<file path="src/rtl/psum_gbf_bank_sched.sv">
// Ping-pong scheduler for the two psum global-buffer banks.
// The accumulator fills one bank while the drain engine empties the other.
// Each bank runs FREE -> FILLING -> FULL -> DRAINING -> FREE.
// The accumulator is stalled whenever its target bank is not the filling bank.
module psum_gbf_bank_sched #(
  parameter int GBF_DATA_BITWIDTH = 512,
  parameter int GBF_ADDR_BITWIDTH = 5,
  parameter int PASS_BITWIDTH     = 8
) (
  input  logic                         clk,
  input  logic                         reset,
  input  logic                         cfg_valid,
  input  logic [GBF_ADDR_BITWIDTH:0]   cfg_rel_num,
  input  logic [PASS_BITWIDTH-1:0]     cfg_irrel_num,
  input  logic                         start,
  input  logic                         conv_finish,
  input  logic                         acc_w_en,
  input  logic                         acc_w_num,
  input  logic [GBF_ADDR_BITWIDTH-1:0] acc_w_addr,
  input  logic [GBF_DATA_BITWIDTH-1:0] acc_data,
  input  logic                         acc_pass_done,
  output logic                         acc_stall,
  output logic [1:0]                   bank_w_en,
  output logic [GBF_ADDR_BITWIDTH-1:0] bank_w_addr,
  output logic [GBF_DATA_BITWIDTH-1:0] bank_w_data,
  output logic                         bank_first_pass,
  output logic                         rd_valid,
  output logic                         rd_bank,
  output logic [GBF_ADDR_BITWIDTH-1:0] rd_addr,
  input  logic                         rd_ready,
  output logic                         done,
  output logic                         err
);

  localparam int REL_W = GBF_ADDR_BITWIDTH + 1;

  typedef enum logic [1:0] {G_IDLE, G_RUN, G_FLUSH, G_DONE} glb_state_t;
  typedef enum logic [1:0] {B_FREE, B_FILLING, B_FULL, B_DRAINING} bank_state_t;

  glb_state_t                   g_q, g_d;
  bank_state_t                  bank_q [2];
  bank_state_t                  bank_d [2];
  logic [PASS_BITWIDTH-1:0]     pass_q [2];
  logic [PASS_BITWIDTH-1:0]     pass_d [2];
  logic [REL_W-1:0]             rel_q, rel_d;
  logic [PASS_BITWIDTH-1:0]     irrel_q, irrel_d;
  logic                         older_q, older_d;   // bank that became FULL first
  logic                         drain_q, drain_d;   // drain engine busy (== rd_valid)
  logic                         rd_bank_q, rd_bank_d;
  logic [GBF_ADDR_BITWIDTH-1:0] rd_addr_q, rd_addr_d;
  logic                         err_q, err_d;
  logic [1:0]                   w_en_q, w_en_d;
  logic [GBF_ADDR_BITWIDTH-1:0] w_addr_q, w_addr_d;
  logic [GBF_DATA_BITWIDTH-1:0] w_data_q, w_data_d;
  logic                         first_q, first_d;

  logic                         any_fill, fill_idx, other_idx, fill_done;
  logic [PASS_BITWIDTH-1:0]     fill_cnt;
  logic                         drain_last, sel, cand;

  assign any_fill  = (bank_q[0] == B_FILLING) || (bank_q[1] == B_FILLING);
  assign fill_idx  = (bank_q[1] == B_FILLING);
  assign other_idx = ~fill_idx;
  assign fill_cnt  = pass_q[fill_idx] + PASS_BITWIDTH'(acc_pass_done);
  assign drain_last = ({1'b0, rd_addr_q} == (rel_q - REL_W'(1)));

  // Writable only while running and the addressed bank is the one being filled.
  assign acc_stall = !((g_q == G_RUN) && (bank_q[acc_w_num] == B_FILLING));

  assign bank_w_en       = w_en_q;
  assign bank_w_addr     = w_addr_q;
  assign bank_w_data     = w_data_q;
  assign bank_first_pass = first_q;
  assign rd_valid        = drain_q;
  assign rd_bank         = rd_bank_q;
  assign rd_addr         = rd_addr_q;
  assign done            = (g_q == G_DONE);
  assign err             = err_q;

  // Next-state logic for the global FSM, both bank FSMs, drain engine and write path.
  always_comb begin
    // NOTE: every variable gets a default first so no path leaves one unassigned (no latches).
    g_d       = g_q;
    bank_d[0] = bank_q[0];
    bank_d[1] = bank_q[1];
    pass_d[0] = pass_q[0];
    pass_d[1] = pass_q[1];
    rel_d     = rel_q;
    irrel_d   = irrel_q;
    older_d   = older_q;
    drain_d   = drain_q;
    rd_bank_d = rd_bank_q;
    rd_addr_d = rd_addr_q;
    err_d     = err_q;
    w_en_d    = 2'b00;
    w_addr_d  = w_addr_q;
    w_data_d  = w_data_q;
    first_d   = first_q;
    fill_done = 1'b0;
    sel       = 1'b0;
    cand      = 1'b0;

    // Accumulator write path: stalled writes vanish silently, out-of-range ones flag err.
    if (acc_w_en && !acc_stall) begin
      if ({1'b0, acc_w_addr} < rel_q) begin
        w_en_d[acc_w_num] = 1'b1;
        w_addr_d          = acc_w_addr;
        w_data_d          = acc_data;
        first_d           = (pass_q[acc_w_num] == '0);
      end else begin
        err_d = 1'b1;
      end
    end

    // Pass accounting; conv_finish closes a partially filled bank early.
    if (any_fill) begin
      if ((g_q == G_RUN) && conv_finish) begin
        bank_d[fill_idx] = (fill_cnt != '0) ? B_FULL : B_FREE;
        pass_d[fill_idx] = '0;
        if ((fill_cnt != '0) && (bank_q[other_idx] != B_FULL)) older_d = fill_idx;
      end else if (acc_pass_done) begin
        if (fill_cnt == irrel_q) begin
          bank_d[fill_idx] = B_FULL;
          pass_d[fill_idx] = '0;
          fill_done        = 1'b1;
          if (bank_q[other_idx] != B_FULL) older_d = fill_idx;
        end else begin
          pass_d[fill_idx] = fill_cnt;
        end
      end
    end else if (acc_pass_done) begin
      err_d = 1'b1;
    end

    // Drain engine: one bank at a time, oldest FULL bank first.
    if (drain_q) begin
      if (rd_ready) begin
        if (drain_last) begin
          bank_d[rd_bank_q] = B_FREE;
          drain_d           = 1'b0;
          rd_addr_d         = '0;
        end else begin
          rd_addr_d = rd_addr_q + GBF_ADDR_BITWIDTH'(1);
        end
      end
    end else if ((bank_q[0] == B_FULL) || (bank_q[1] == B_FULL)) begin
      sel         = ((bank_q[0] == B_FULL) && (bank_q[1] == B_FULL)) ? older_q
                                                                      : (bank_q[1] == B_FULL);
      bank_d[sel] = B_DRAINING;
      drain_d     = 1'b1;
      rd_bank_d   = sel;
      rd_addr_d   = '0;
    end

    // Refill: when nothing will be filling after this edge, claim a free bank,
    // including one freed by the drain engine on this same edge.
    if ((g_q == G_RUN) && !conv_finish && (fill_done || !any_fill)) begin
      cand = fill_done ? other_idx : (bank_d[0] != B_FREE);
      if (bank_d[cand] == B_FREE) bank_d[cand] = B_FILLING;
    end

    // Global FSM.
    case (g_q)
      G_IDLE: begin
        if (cfg_valid) begin
          rel_d   = cfg_rel_num;
          irrel_d = cfg_irrel_num;
        end
        if (start) begin
          if ((rel_q != '0) && (irrel_q != '0)) begin
            g_d       = G_RUN;
            bank_d[0] = B_FILLING;
          end else begin
            err_d = 1'b1;
          end
        end
      end
      G_RUN:   if (conv_finish) g_d = G_FLUSH;
      G_FLUSH: if ((bank_q[0] == B_FREE) && (bank_q[1] == B_FREE) && !drain_q) g_d = G_DONE;
      G_DONE: begin
        if (start) begin
          g_d       = G_RUN;
          bank_d[0] = B_FILLING;
        end
      end
      default: g_d = G_IDLE;
    endcase
  end

  // State registers; reset aborts any fill or drain in progress.
  always_ff @(posedge clk or negedge reset) begin
    if (!reset) begin
      g_q       <= G_IDLE;
      bank_q[0] <= B_FREE;
      bank_q[1] <= B_FREE;
      pass_q[0] <= '0;
      pass_q[1] <= '0;
      rel_q     <= '0;
      irrel_q   <= '0;
      older_q   <= 1'b0;
      drain_q   <= 1'b0;
      rd_bank_q <= 1'b0;
      rd_addr_q <= '0;
      err_q     <= 1'b0;
      w_en_q    <= 2'b00;
      w_addr_q  <= '0;
      w_data_q  <= '0;
      first_q   <= 1'b0;
    end else begin
      // NOTE: non-blocking assignments so every register samples pre-edge values.
      g_q       <= g_d;
      bank_q[0] <= bank_d[0];
      bank_q[1] <= bank_d[1];
      pass_q[0] <= pass_d[0];
      pass_q[1] <= pass_d[1];
      rel_q     <= rel_d;
      irrel_q   <= irrel_d;
      older_q   <= older_d;
      drain_q   <= drain_d;
      rd_bank_q <= rd_bank_d;
      rd_addr_q <= rd_addr_d;
      err_q     <= err_d;
      w_en_q    <= w_en_d;
      w_addr_q  <= w_addr_d;
      w_data_q  <= w_data_d;
      first_q   <= first_d;
    end
  end

endmodule

</file>
<file path="config.mk">
export PLATFORM = ihp-sg13g2
export DESIGN_NAME = psum_gbf_bank_sched
export DESIGN_NICKNAME = d
export VERILOG_FILES = /design/src/rtl/psum_gbf_bank_sched.sv
export SDC_FILE = /design/constraint.sdc
export NUM_CORES = 1
export LEC_CHECK = 0
export BUFFER_PORTS_ARGS = -buffer_cell sg13g2_buf_2
export CAP_MARGIN = 20
export CORE_AREA = 25 25 342 345
export CTS_CLUSTER_DIAMETER = 120
export DETAILED_ROUTE_END_ITERATION = 10
export DIE_AREA = 0 0 367 370
export PLACE_DENSITY = 0.71
export SYNTH_ARGS = -nofsm -noshare
export SYNTH_HDL_FRONTEND = slang
export SYNTH_SLANG_ARGS = --single-unit
</file>
<file path="constraint.sdc">
create_clock -name clk -period 2.67 [get_ports clk]
set_input_delay 0.1335 -clock clk [delete_from_list [all_inputs] [get_ports clk]]
set_output_delay 0.1335 -clock clk [all_outputs]
set_load 0.01 [all_outputs]
</file>
==> flow_summary.ini, run 1 <==
[status]
status = finished with violations
violations = max-fanout violations

[sta]
worst_pin_slew_ns = 0.502
fin_worst_skew_ns = 0.0532
fin_crit_sh_pct = 91.5
setup_tns_ns = 0
holdWs_ns = 0.0812
rsz0062_at_grt = no
fmax_ghz = 0.409
relSlewSlack_pct = 80.0
setup_viol = 0
period_needed_ns = 2.44
finalHoldViolCount = 0
fanout_violations = 1
drv_slew = 0

[synthesis]
syn_inst = 1468
synth_area_leader_cell = dfrbpq_1
netlist_area_um2 = 40800
synth_nets = 2008
synth-compound-area-share_pct = 1.70
ys_types = 30
synth_comb_area_leader = multiplexers
yosys.area_share.simple_pct = 3.70
muxShareOfSynthArea_pct = 24.3
yosysTopAreaCellShare_pct = 67.8
synth_seq_cells = 565
ys_top_cells_by_area = dfrbpq_1 (68%), mux2_1 (24%), buf_1 (1.4%)
yosysSeqAreaShare_pct = 67.8
avgSynthCellArea_um2 = 27.8
ys_warn_count = 1
synth_xor_area_share_pct = 0.640

[placement]
dp.cells = 2658
dp_hpwl_um = 114000
port-buffer-count = 1069
place_congestion = 0.671

[cells_and_area]
layout_common_cells = buf_2 (1108), dfrbpq_1 (565), mux2_1 (547)
utilization_pct = 64.6
stdcell_count = 3293
n_antenna_cell = 0
area_growth_pct = 58.8
final_common_cell = buf_2
drive_above_1_share_pct = 37.2
final_nets = 3824

[min_path]
worstHoldStart = acc_w_en
holdPathStages = 3
hold-path-endpoint = err$_DFF_PN0_
hold_path.class = primary input to flop

[pwr]
power_density_nw_per_um2 = 553
p_leak_nw = 3000
vdd_drop_max_mv = 12.8
p_comb_share_pct = 26.3
seq_power_share_pct = 51.3
p_int_mw = 26.8
p_sw_share_pct = 25.3
power_mw = 35.8
power.switching_mw = 9.07
clock_power_share_pct = 22.4

[route]
drc_errors = 0
drtIter0Drc = 1617
firstDrtPassIters = 5
ant_nets = 0
dr.max_layer_used = Metal5
viasPerCell = 6.44
wl_metal4_um = 9790
vias = 21200
routedWlPerCell_um = 48.6
drt-metal2-wl_um = 82300
routed_wl_um = 160000
metal3_length_um = 66600

[setup_path]
crit_slowest_cell = a221oi_1
required_ns = 2.85
critPathMaxStageDelay_ns = 0.31
arrival_ns = 2.62
crit_chain = nor2b_1 > buf_2 > nand4_1 > a221oi_1 > nor3_1 > a221oi_1 > or2_1 > o21ai_1 > buf_1 > or2_1 > o21ai_1
r2r_start = bank_q[1]$_DFF_PN0_
crit_cells = 11
path_delay_family = simple AND/OR/NAND/NOR gates
rrSetupSlack_ns = 0.23
start_kind = flop
path_buf_inv = 2
ff2ff_path_depth = 11
reg2reg_to = pass_q[7]$_DFFE_PN0P_
path_max_fanout = 8
end_kind = flop
timing_worst_setup_path_type = flop to flop

[die]
start_util_pct = 40.7
ios = 1070
taps = 0
row_count = 84
die-area_um2 = 136000
coreArea_um2 = 100000
die_x_um = 367
die_h_um = 370

[global_routing]
grt_max_degree = 17
antenna_found_initial = 5
grt_pass1_vias = 21479
grt_use_total_pct = 14.7
grt_overflow = 0
grt_pass1_wl_um = 214000

[clock_network]
cts_root_buf = buf_16
clk_latency_ns = 0.37
cts_tree = done
clockBufferDepth = 3
cts-htree-levels = 4
clk_pin_slew_worst_paths_ns = 0.03
cts_made_buffers = 88
cts.sinks = 565
post_cts_resized = 0

[job]
maxCapViolCount = 0
## worst max-delay path by stage
stage | from | endpoint
5_1_grt | bank_q[1]$_DFF_PN0_ | pass_q[7]$_DFFE_PN0P_
6_report | bank_q[1]$_DFF_PN0_ | pass_q[7]$_DFFE_PN0P_
3_5_place_dp | bank_q[1]$_DFF_PN0_ | pass_q[7]$_DFFE_PN0P_
2_1_floorplan | bank_q[0]$_DFF_PN0_ | bank_q[0]$_DFF_PN0_
4_1_cts | bank_q[1]$_DFF_PN0_ | pass_q[7]$_DFFE_PN0P_
3_3_place_gp | bank_q[1]$_DFF_PN0_ | pass_q[7]$_DFFE_PN0P_
## per-layer routing
layer	GRT usage, %	vias to the layer above
Metal1	-	9327
Metal2	36.5	10803
Metal3	21.8	1003
Metal4	1.60	67
Metal5	0.301	-
## sequential cells by signal, summed over array words and instances, names as in the netlist
signal	count
g_q	2
pass_q	16
err	1
bank_q	4
bank_first_pass	1
rd_bank	1
rd_addr	5
irrel_q	8
rel_q	6
rd_valid	1
bank_w_addr	5
older_q	1
bank_w_en	2
bank_w_data	512
## cells by family (layout without fill, tap and decap cells)
| group | count (synthesis) | in the layout |
|---|---|---|
| compound gates | 70 | 70 |
| xor+xnor | 18 | 18 |
| buf+inv | 103 | 1928 |
| flops | 565 | 565 |
| mux | 547 | 547 |
| simple gates | 165 | 165 |
## layout make-up
cell class / count / area, µm²
timing repair buffer: 1813 / 20300
clock buffer: 97 / 4400
sequential: 565 / 27700
clock inverter: 2 / 12.7
inverter: 16 / 87.1
fill: 4042 / 35600
multi-input combinational: 800 / 12400
## stage by stage
stage               cell area [µm²]  setup slack, ns
finish                        64800            0.228
global route                  64800           0.0299
CTS                           64800            0.301
detailed placement            51700            0.307
global placement              51700            0.389
floorplan                     40800            0.817
## power by group through the flow
stage	clock network, mW	registers, mW	logic, mW
after global placement	0	18.1	8.38
after CTS	7.89	18.1	9.03
final	8.02	18.4	9.42
after global routing	8.33	18.6	9.87
after detailed placement	0	18.2	8.44
after floorplan	0	18.5	3.20
## worst min-delay path, cell delays in order
cell and delay [ns]:
buf_2 0.06, nand3b_1 0.09, o21ai_1 0.08
## synth_stat cells (all sizes together)
master and number:
nor2 28, a21o 6, nand3b 8, nand4 6, and4 5, nand2 39
or4 2, buf 87, and2 9, inv 16, a22oi 3, nand3 9
xnor2 10, or2 8, a221oi 6, mux2 547, a21oi 18, nand2b 15
or3 5, o21ai 37, xor2 8, nor4 11, nor2b 5, dfrbpq 565
and3 2, nor3 13
## timing repair
| item | 4_1_cts | 5_1_grt |
|---|---|---|
| hold endpoints to repair | 536 | 3 |
| hold buffers | 535 | 1 |
| setup buffers | 0 | 0 |
(Power assumes the default switching activity.)
==> inputs of run 2 (changes only) <==
--- a/config.mk
+++ b/config.mk
@@ -12,6 +12,7 @@
 export DETAILED_ROUTE_END_ITERATION = 10
 export DIE_AREA = 0 0 367 370
 export PLACE_DENSITY = 0.71
+export REMOVE_ABC_BUFFERS = 1
 export SYNTH_ARGS = -nofsm -noshare
 export SYNTH_HDL_FRONTEND = slang
 export SYNTH_SLANG_ARGS = --single-unit
==> run 2 against run 1 <==
Effect of this change:
- the run still ends with max-fanout violations unresolved
- non-clock buffer count fell by 8
- clock power rose by 0.5%
- register-to-register slack improved by 0.06 ns
- via count fell by 1.4%
- routed wire length fell by 0.87%
- fmax rose by 2.4%
- sequential share of layout area rose by 0.14 points
- sequential power barely moved
- combinational power fell by 2%
- final area fell by 0.32%
- die area did not move
- global-route usage fell by 0.13 points
- critical endpoint is now bank_w_data[156]$_DFFE_PN0P_
==> flow_summary.ini, run 2 (synthesis gave the netlist of run 1 again) <==
[route]
drtIter0Drc = 1672
dr.max_layer_used = Metal5
routed_wl_um = 159000
viasPerCell = 6.36
firstDrtPassIters = 5
drt-metal2-wl_um = 82100
routedWlPerCell_um = 48.3
wl_metal4_um = 10800
ant_nets = 0
metal3_length_um = 64900
drc_errors = 0
vias = 20902

[sta]
fmax_ghz = 0.419
fanout_violations = 1
rsz0062_at_grt = no
fin_crit_sh_pct = 89.3
drv_slew = 0
holdWs_ns = 0.0823
period_needed_ns = 2.39
worst_pin_slew_ns = 0.435
relSlewSlack_pct = 82.7
fin_worst_skew_ns = 0.0277
finalHoldViolCount = 0
setup_viol = 0

[setup_path]
required_ns = 2.87
crit_start = bank_q[1]$_DFF_PN0_
arrival_ns = 2.58
r2r_start = bank_q[1]$_DFF_PN0_
end_kind = flop
path_delay_family = buffers and inverters
path_common_cell = buf_1
path_max_fanout = 8
crit_slowest_cell = nor2b_1
timing_worst_setup_path_type = flop to flop
start_kind = flop
crit_cells = 11
crit_chain = nor2b_1 > buf_1 > a21oi_1 > nand3b_1 > or2_1 > buf_8 > buf_8 > buf_1 > buf_1 > buf_1 > mux2_1
rrSetupSlack_ns = 0.28
ff2ff_path_depth = 11
path_buf_inv = 6
critPathMaxStageDelay_ns = 0.31

[cells_and_area]
fill_cells = 4089
final_nets = 3817
layout_common_cells = buf_2 (1082), dfrbpq_1 (565), mux2_1 (547)
final_common_cell = buf_2
utilization_pct = 64.4
area_growth_pct = 58.3
largest_reg_flops = 512
n_antenna_cell = 0
stdcell_count = 3286
drive_above_1_share_pct = 36.2
final_area_um2 = 64600

[placement]
dp_hpwl_um = 113000
placed_area_um2 = 51400
port-buffer-count = 1069
dp.cells = 2651
place_congestion = 0.648

[die]
ios = 1070
coreArea_um2 = 100000
die_h_um = 370
die-area_um2 = 136000
die_x_um = 367
start_util_pct = 40.7
taps = 0
row_count = 84

[pwr]
p_leak_nw = 3000
power_mw = 35.7
vdd_drop_max_mv = 8.61
power_density_nw_per_um2 = 552

[clock_network]
cts.sinks = 565
clockBufferDepth = 3
cts_tree = done
cts_root_buf = buf_16
clk_pin_slew_worst_paths_ns = 0.02
cts-htree-levels = 4
cts_made_buffers = 89
clk_latency_ns = 0.35

[status]
violations = max-fanout violations
status = finished with violations

[global_routing]
grt_pass1_vias = 21518
antenna_found_initial = 4
grt_overflow = 0
grt_pass1_wl_um = 213000
grt_max_degree = 17
grt_use_total_pct = 14.6

[job]
maxCapViolCount = 0

[min_path]
hold_path.class = primary input to asynchronous set/reset pin
==> run 2: what timing repair did <==
| item | 4_1_cts | 5_1_grt |
|---|---|---|
| endpoints found under the hold margin | 536 | 1 |
| hold buffers | 534 | 1 |
| resized for setup | 0 | 0 |
| setup buffers | 0 | 0 |
==> run 2: worst reg2reg max path: cells and delay by family, from the launching register on <==
family | cells | stage delay (ns)
AOI/OAI and AO/OA | 1 | 0.12
DFF | 1 | 0.22
buffers and inverters | 6 | 1.10
muxes | 1 | 0.19
and+or+nand+nor | 3 | 0.63
==> run 2: path summary, 6_finish.rpt <==
kind,end
max in group asynchronous,bank_w_data[52]$_DFFE_PN0P_
hold / removal,bank_w_data[363]$_DFFE_PN0P_
setup reg to reg,bank_w_data[156]$_DFFE_PN0P_
hold reg to reg,pass_q[15]$_DFFE_PN0P_
setup / recovery,bank_w_data[156]$_DFFE_PN0P_
min in group clk,rd_valid$_DFF_PN0_
==> run 2: final cells by class <==
cell class	count	area (µm²)	area share, %
flip-flops and latches	565	27700	42.8
repair buffers	1805	20000	31.0
multi-input cells	800	12400	19.2
clock buffers	98	4450	6.88
inverters	16	87.1	0.135
clock inverters	2	16.3	0.0253
==> run 2: through the flow <==
step | TNS [ns] | worst slack [ns]
2_1_floorplan | -3408.77 | -6.56
3_3_place_gp | 0 | 0.458
3_5_place_dp | 0 | 0.316
4_1_cts | 0 | 0.328
5_1_grt | 0 | 0.0650
6_report | 0 | 0.285
==> run 2: power breakdown <==
group / switching [mW] / internal, mW
registers: 1.69 / 16.7
clock network: 2.72 / 5.33
logic: 4.47 / 4.80
==> run 2: per-layer routing <==
metal | track usage, % | vias to the layer above
Metal5 | 0.154 | -
Metal4 | 1.83 | 45
Metal3 | 21.2 | 1024
Metal2 | 36.6 | 10524
Metal1 | - | 9309
==> inputs of run 3 (changes only) <==
--- a/config.mk
+++ b/config.mk
@@ -11,7 +11,7 @@
 export CTS_CLUSTER_DIAMETER = 120
 export DETAILED_ROUTE_END_ITERATION = 10
 export DIE_AREA = 0 0 367 370
-export PLACE_DENSITY = 0.71
+export PLACE_DENSITY_LB_ADDON = 0.08
 export REMOVE_ABC_BUFFERS = 1
 export SYNTH_ARGS = -nofsm -noshare
 export SYNTH_HDL_FRONTEND = slang
==> run 3 against run 2 <==
Effect of this change:
- the flow still finishes with violations (max-fanout violations)
- power shrank 0.85%
- global-route usage shrank 0.97 points
- die area is the same
- sequential cell count is the same
- critical endpoint is now bank_w_data[433]$_DFFE_PN0P_
==> flow_summary.ini, run 3 (synthesis gave the netlist of run 1 again) <==
[sta]
setup_ws_ns = 0.233
setup_viol = 0
fmax_ghz = 0.410
rsz0062_at_grt = no
drv_slew = 0
fin_worst_skew_ns = 0.0101
finalHoldViolCount = 0
worst_pin_slew_ns = 0.425
relSlewSlack_pct = 83.0
fanout_violations = 1
period_needed_ns = 2.44
fin_crit_sh_pct = 91.3

[cells_and_area]
n_antenna_cell = 0
area_growth_pct = 59.4
stdcell_count = 3302
fill_cells = 4356
final_common_cell = buf_2
largest_reg_flops = 512
final_area_um2 = 65100
drive_above_1_share_pct = 37.3
multi_input_area_um2 = 12400
layout_common_cells = buf_2 (1100), dfrbpq_1 (565), mux2_1 (547)
final_nets = 3834
regArea_um2 = 27700

[die]
die-area_um2 = 136000
taps = 0
row_count = 84
ios = 1070
start_util_pct = 40.7
die_x_um = 367
die_h_um = 370
coreArea_um2 = 100000

[placement]
dp.cells = 2669
place_congestion = 0.674
dp_hpwl_um = 117000
placed_area_um2 = 51900
port-buffer-count = 1069
place_worst_setup_slack_ns = 0.217

[setup_path]
start_kind = primary input
path_max_fanout = 8
path_common_cell = o21ai_1
required_ns = 2.88
path_buf_inv = 6
ff2ff_path_depth = 13
crit_chain = dlygate4sd3_1 > buf_2 > nor2b_1 > o21ai_1 > a21oi_1 > nor2_1 > o21ai_1 > o21ai_1 > a21oi_1 > or2_1 > buf_8 > buf_1 > buf_4 > buf_2 > mux2_1
critPathMaxStageDelay_ns = 0.41
arrival_ns = 2.65
end_kind = flop
path_delay_family = buffers and inverters
reg2reg_to = bank_w_data[433]$_DFFE_PN0P_
crit_slowest_cell = or2_1
timing_worst_setup_path_type = primary input to flop
rrSetupSlack_ns = 0.29
r2r_start = rel_q[1]$_DFFE_PN0P_

[job]
maxCapViolCount = 0

[clock_network]
clk_pin_slew_worst_paths_ns = 0.03
cts_made_buffers = 88
cts_root_buf = buf_16
clk_latency_ns = 0.34
clockBufferDepth = 3
cts_tree = done
post_cts_resized = 0
cts-htree-levels = 4
cts.sinks = 565

[route]
drtIter0Drc = 1230
routed_wl_um = 148000
routedWlPerCell_um = 44.8
drc_errors = 0
firstDrtPassIters = 4
ant_nets = 0
viasPerCell = 5.98
vias = 19761

[pwr]
p_leak_nw = 2930
vdd_drop_max_mv = 7.24
power_mw = 35.4
power_density_nw_per_um2 = 543

[min_path]
hold-path-endpoint = bank_q[2]$_DFF_PN0_
holdPathStages = 3
worstHoldStart = conv_finish
hold_path.class = primary input to flop

[global_routing]
antenna_found_initial = 2
grt_pass1_wl_um = 199000
grt_use_total_pct = 13.6
grt_max_degree = 17
grt_pass1_vias = 20975
grt_overflow = 0

[status]
status = finished with violations
violations = max-fanout violations
## run 3: changes by cell type in the layout (fill, tap and decap cells not counted), sizes merged
cell and change:
inv -2, buf +18
## run 3: worst register-to-register path, stage delays in order, from the launching register on
cell and delay [ns]:
dfrbpq_1 0.24, nor2b_1 0.08, o21ai_1 0.09, a21oi_1 0.12
nor2_1 0.06, o21ai_1 0.09, o21ai_1 0.07, a21oi_1 0.16
or2_1 0.41, buf_8 0.19, buf_1 0.23, buf_4 0.20
buf_2 0.15, mux2_1 0.18
## run 3: how the worst max path moves through the flow
| stage | depth (start not counted) | startpoint | slack (ns) | endpoint |
|---|---|---|---|---|
| 3_3_place_gp | 11 | bank_q[1]$_DFF_PN0_ | 0.44 | pass_q[14]$_DFFE_PN0P_ |
| 4_1_cts | 15 | acc_w_addr[1] | 0.19 | bank_w_data[433]$_DFFE_PN0P_ |
| 5_1_grt | 13 | rel_q[1]$_DFFE_PN0P_ | 0.04 | bank_w_data[433]$_DFFE_PN0P_ |
| 2_1_floorplan | 9 | rel_q[1]$_DFFE_PN0P_ | -6.56 | bank_first_pass$_DFFE_PN0P_ |
| 6_report | 15 | acc_w_addr[1] | 0.23 | bank_w_data[433]$_DFFE_PN0P_ |
| 3_5_place_dp | 13 | rel_q[1]$_DFFE_PN0P_ | 0.22 | bank_w_data[433]$_DFFE_PN0P_ |
## run 3: routing by layer
layer | GRT usage [%] | vias to the layer above | wire, µm
Metal1 | - | 9337 | -
Metal3 | 20.5 | 439 | 62700
Metal5 | 0.298 | - | 936
Metal4 | 0.593 | 28 | 4310
Metal2 | 34.2 | 9957 | 79900
## run 3: final cells by class
class / instances / area share [%]
sequential: 565 / 42.5
inverter: 16 / 0.134
clock buffer: 98 / 6.79
timing repair buffer: 1823 / 31.5
multi-input combinational: 800 / 19.0
## run 3: per-stage QoR
step / TNS (ns) / hold WS (ns) / utilization (%)
finish: 0 / 0.0730 / 64.8
global route: 0 / 0.0274 / 64.8
CTS: 0 / 0.0232 / 64.8
detailed placement: 0 / 0.303 / 51.7
global placement: 0 / 0.307 / 51.7
floorplan: -3408.77 / 0.189 / -
## run 3: power by group
group	switching [mW]	total, mW	internal [mW]
sequential	1.47	18.1	16.7
combinational	4.44	9.33	4.89
clock	2.62	7.93	5.30
total	8.53	35.4	26.8
## run 3: repair_timing
action | CTS | global route
endpoints found under the hold margin | 536 | 0
endpoints found under the setup margin | 0 | 0
setup buffers | 0 | 0
hold buffers | 535 | 0
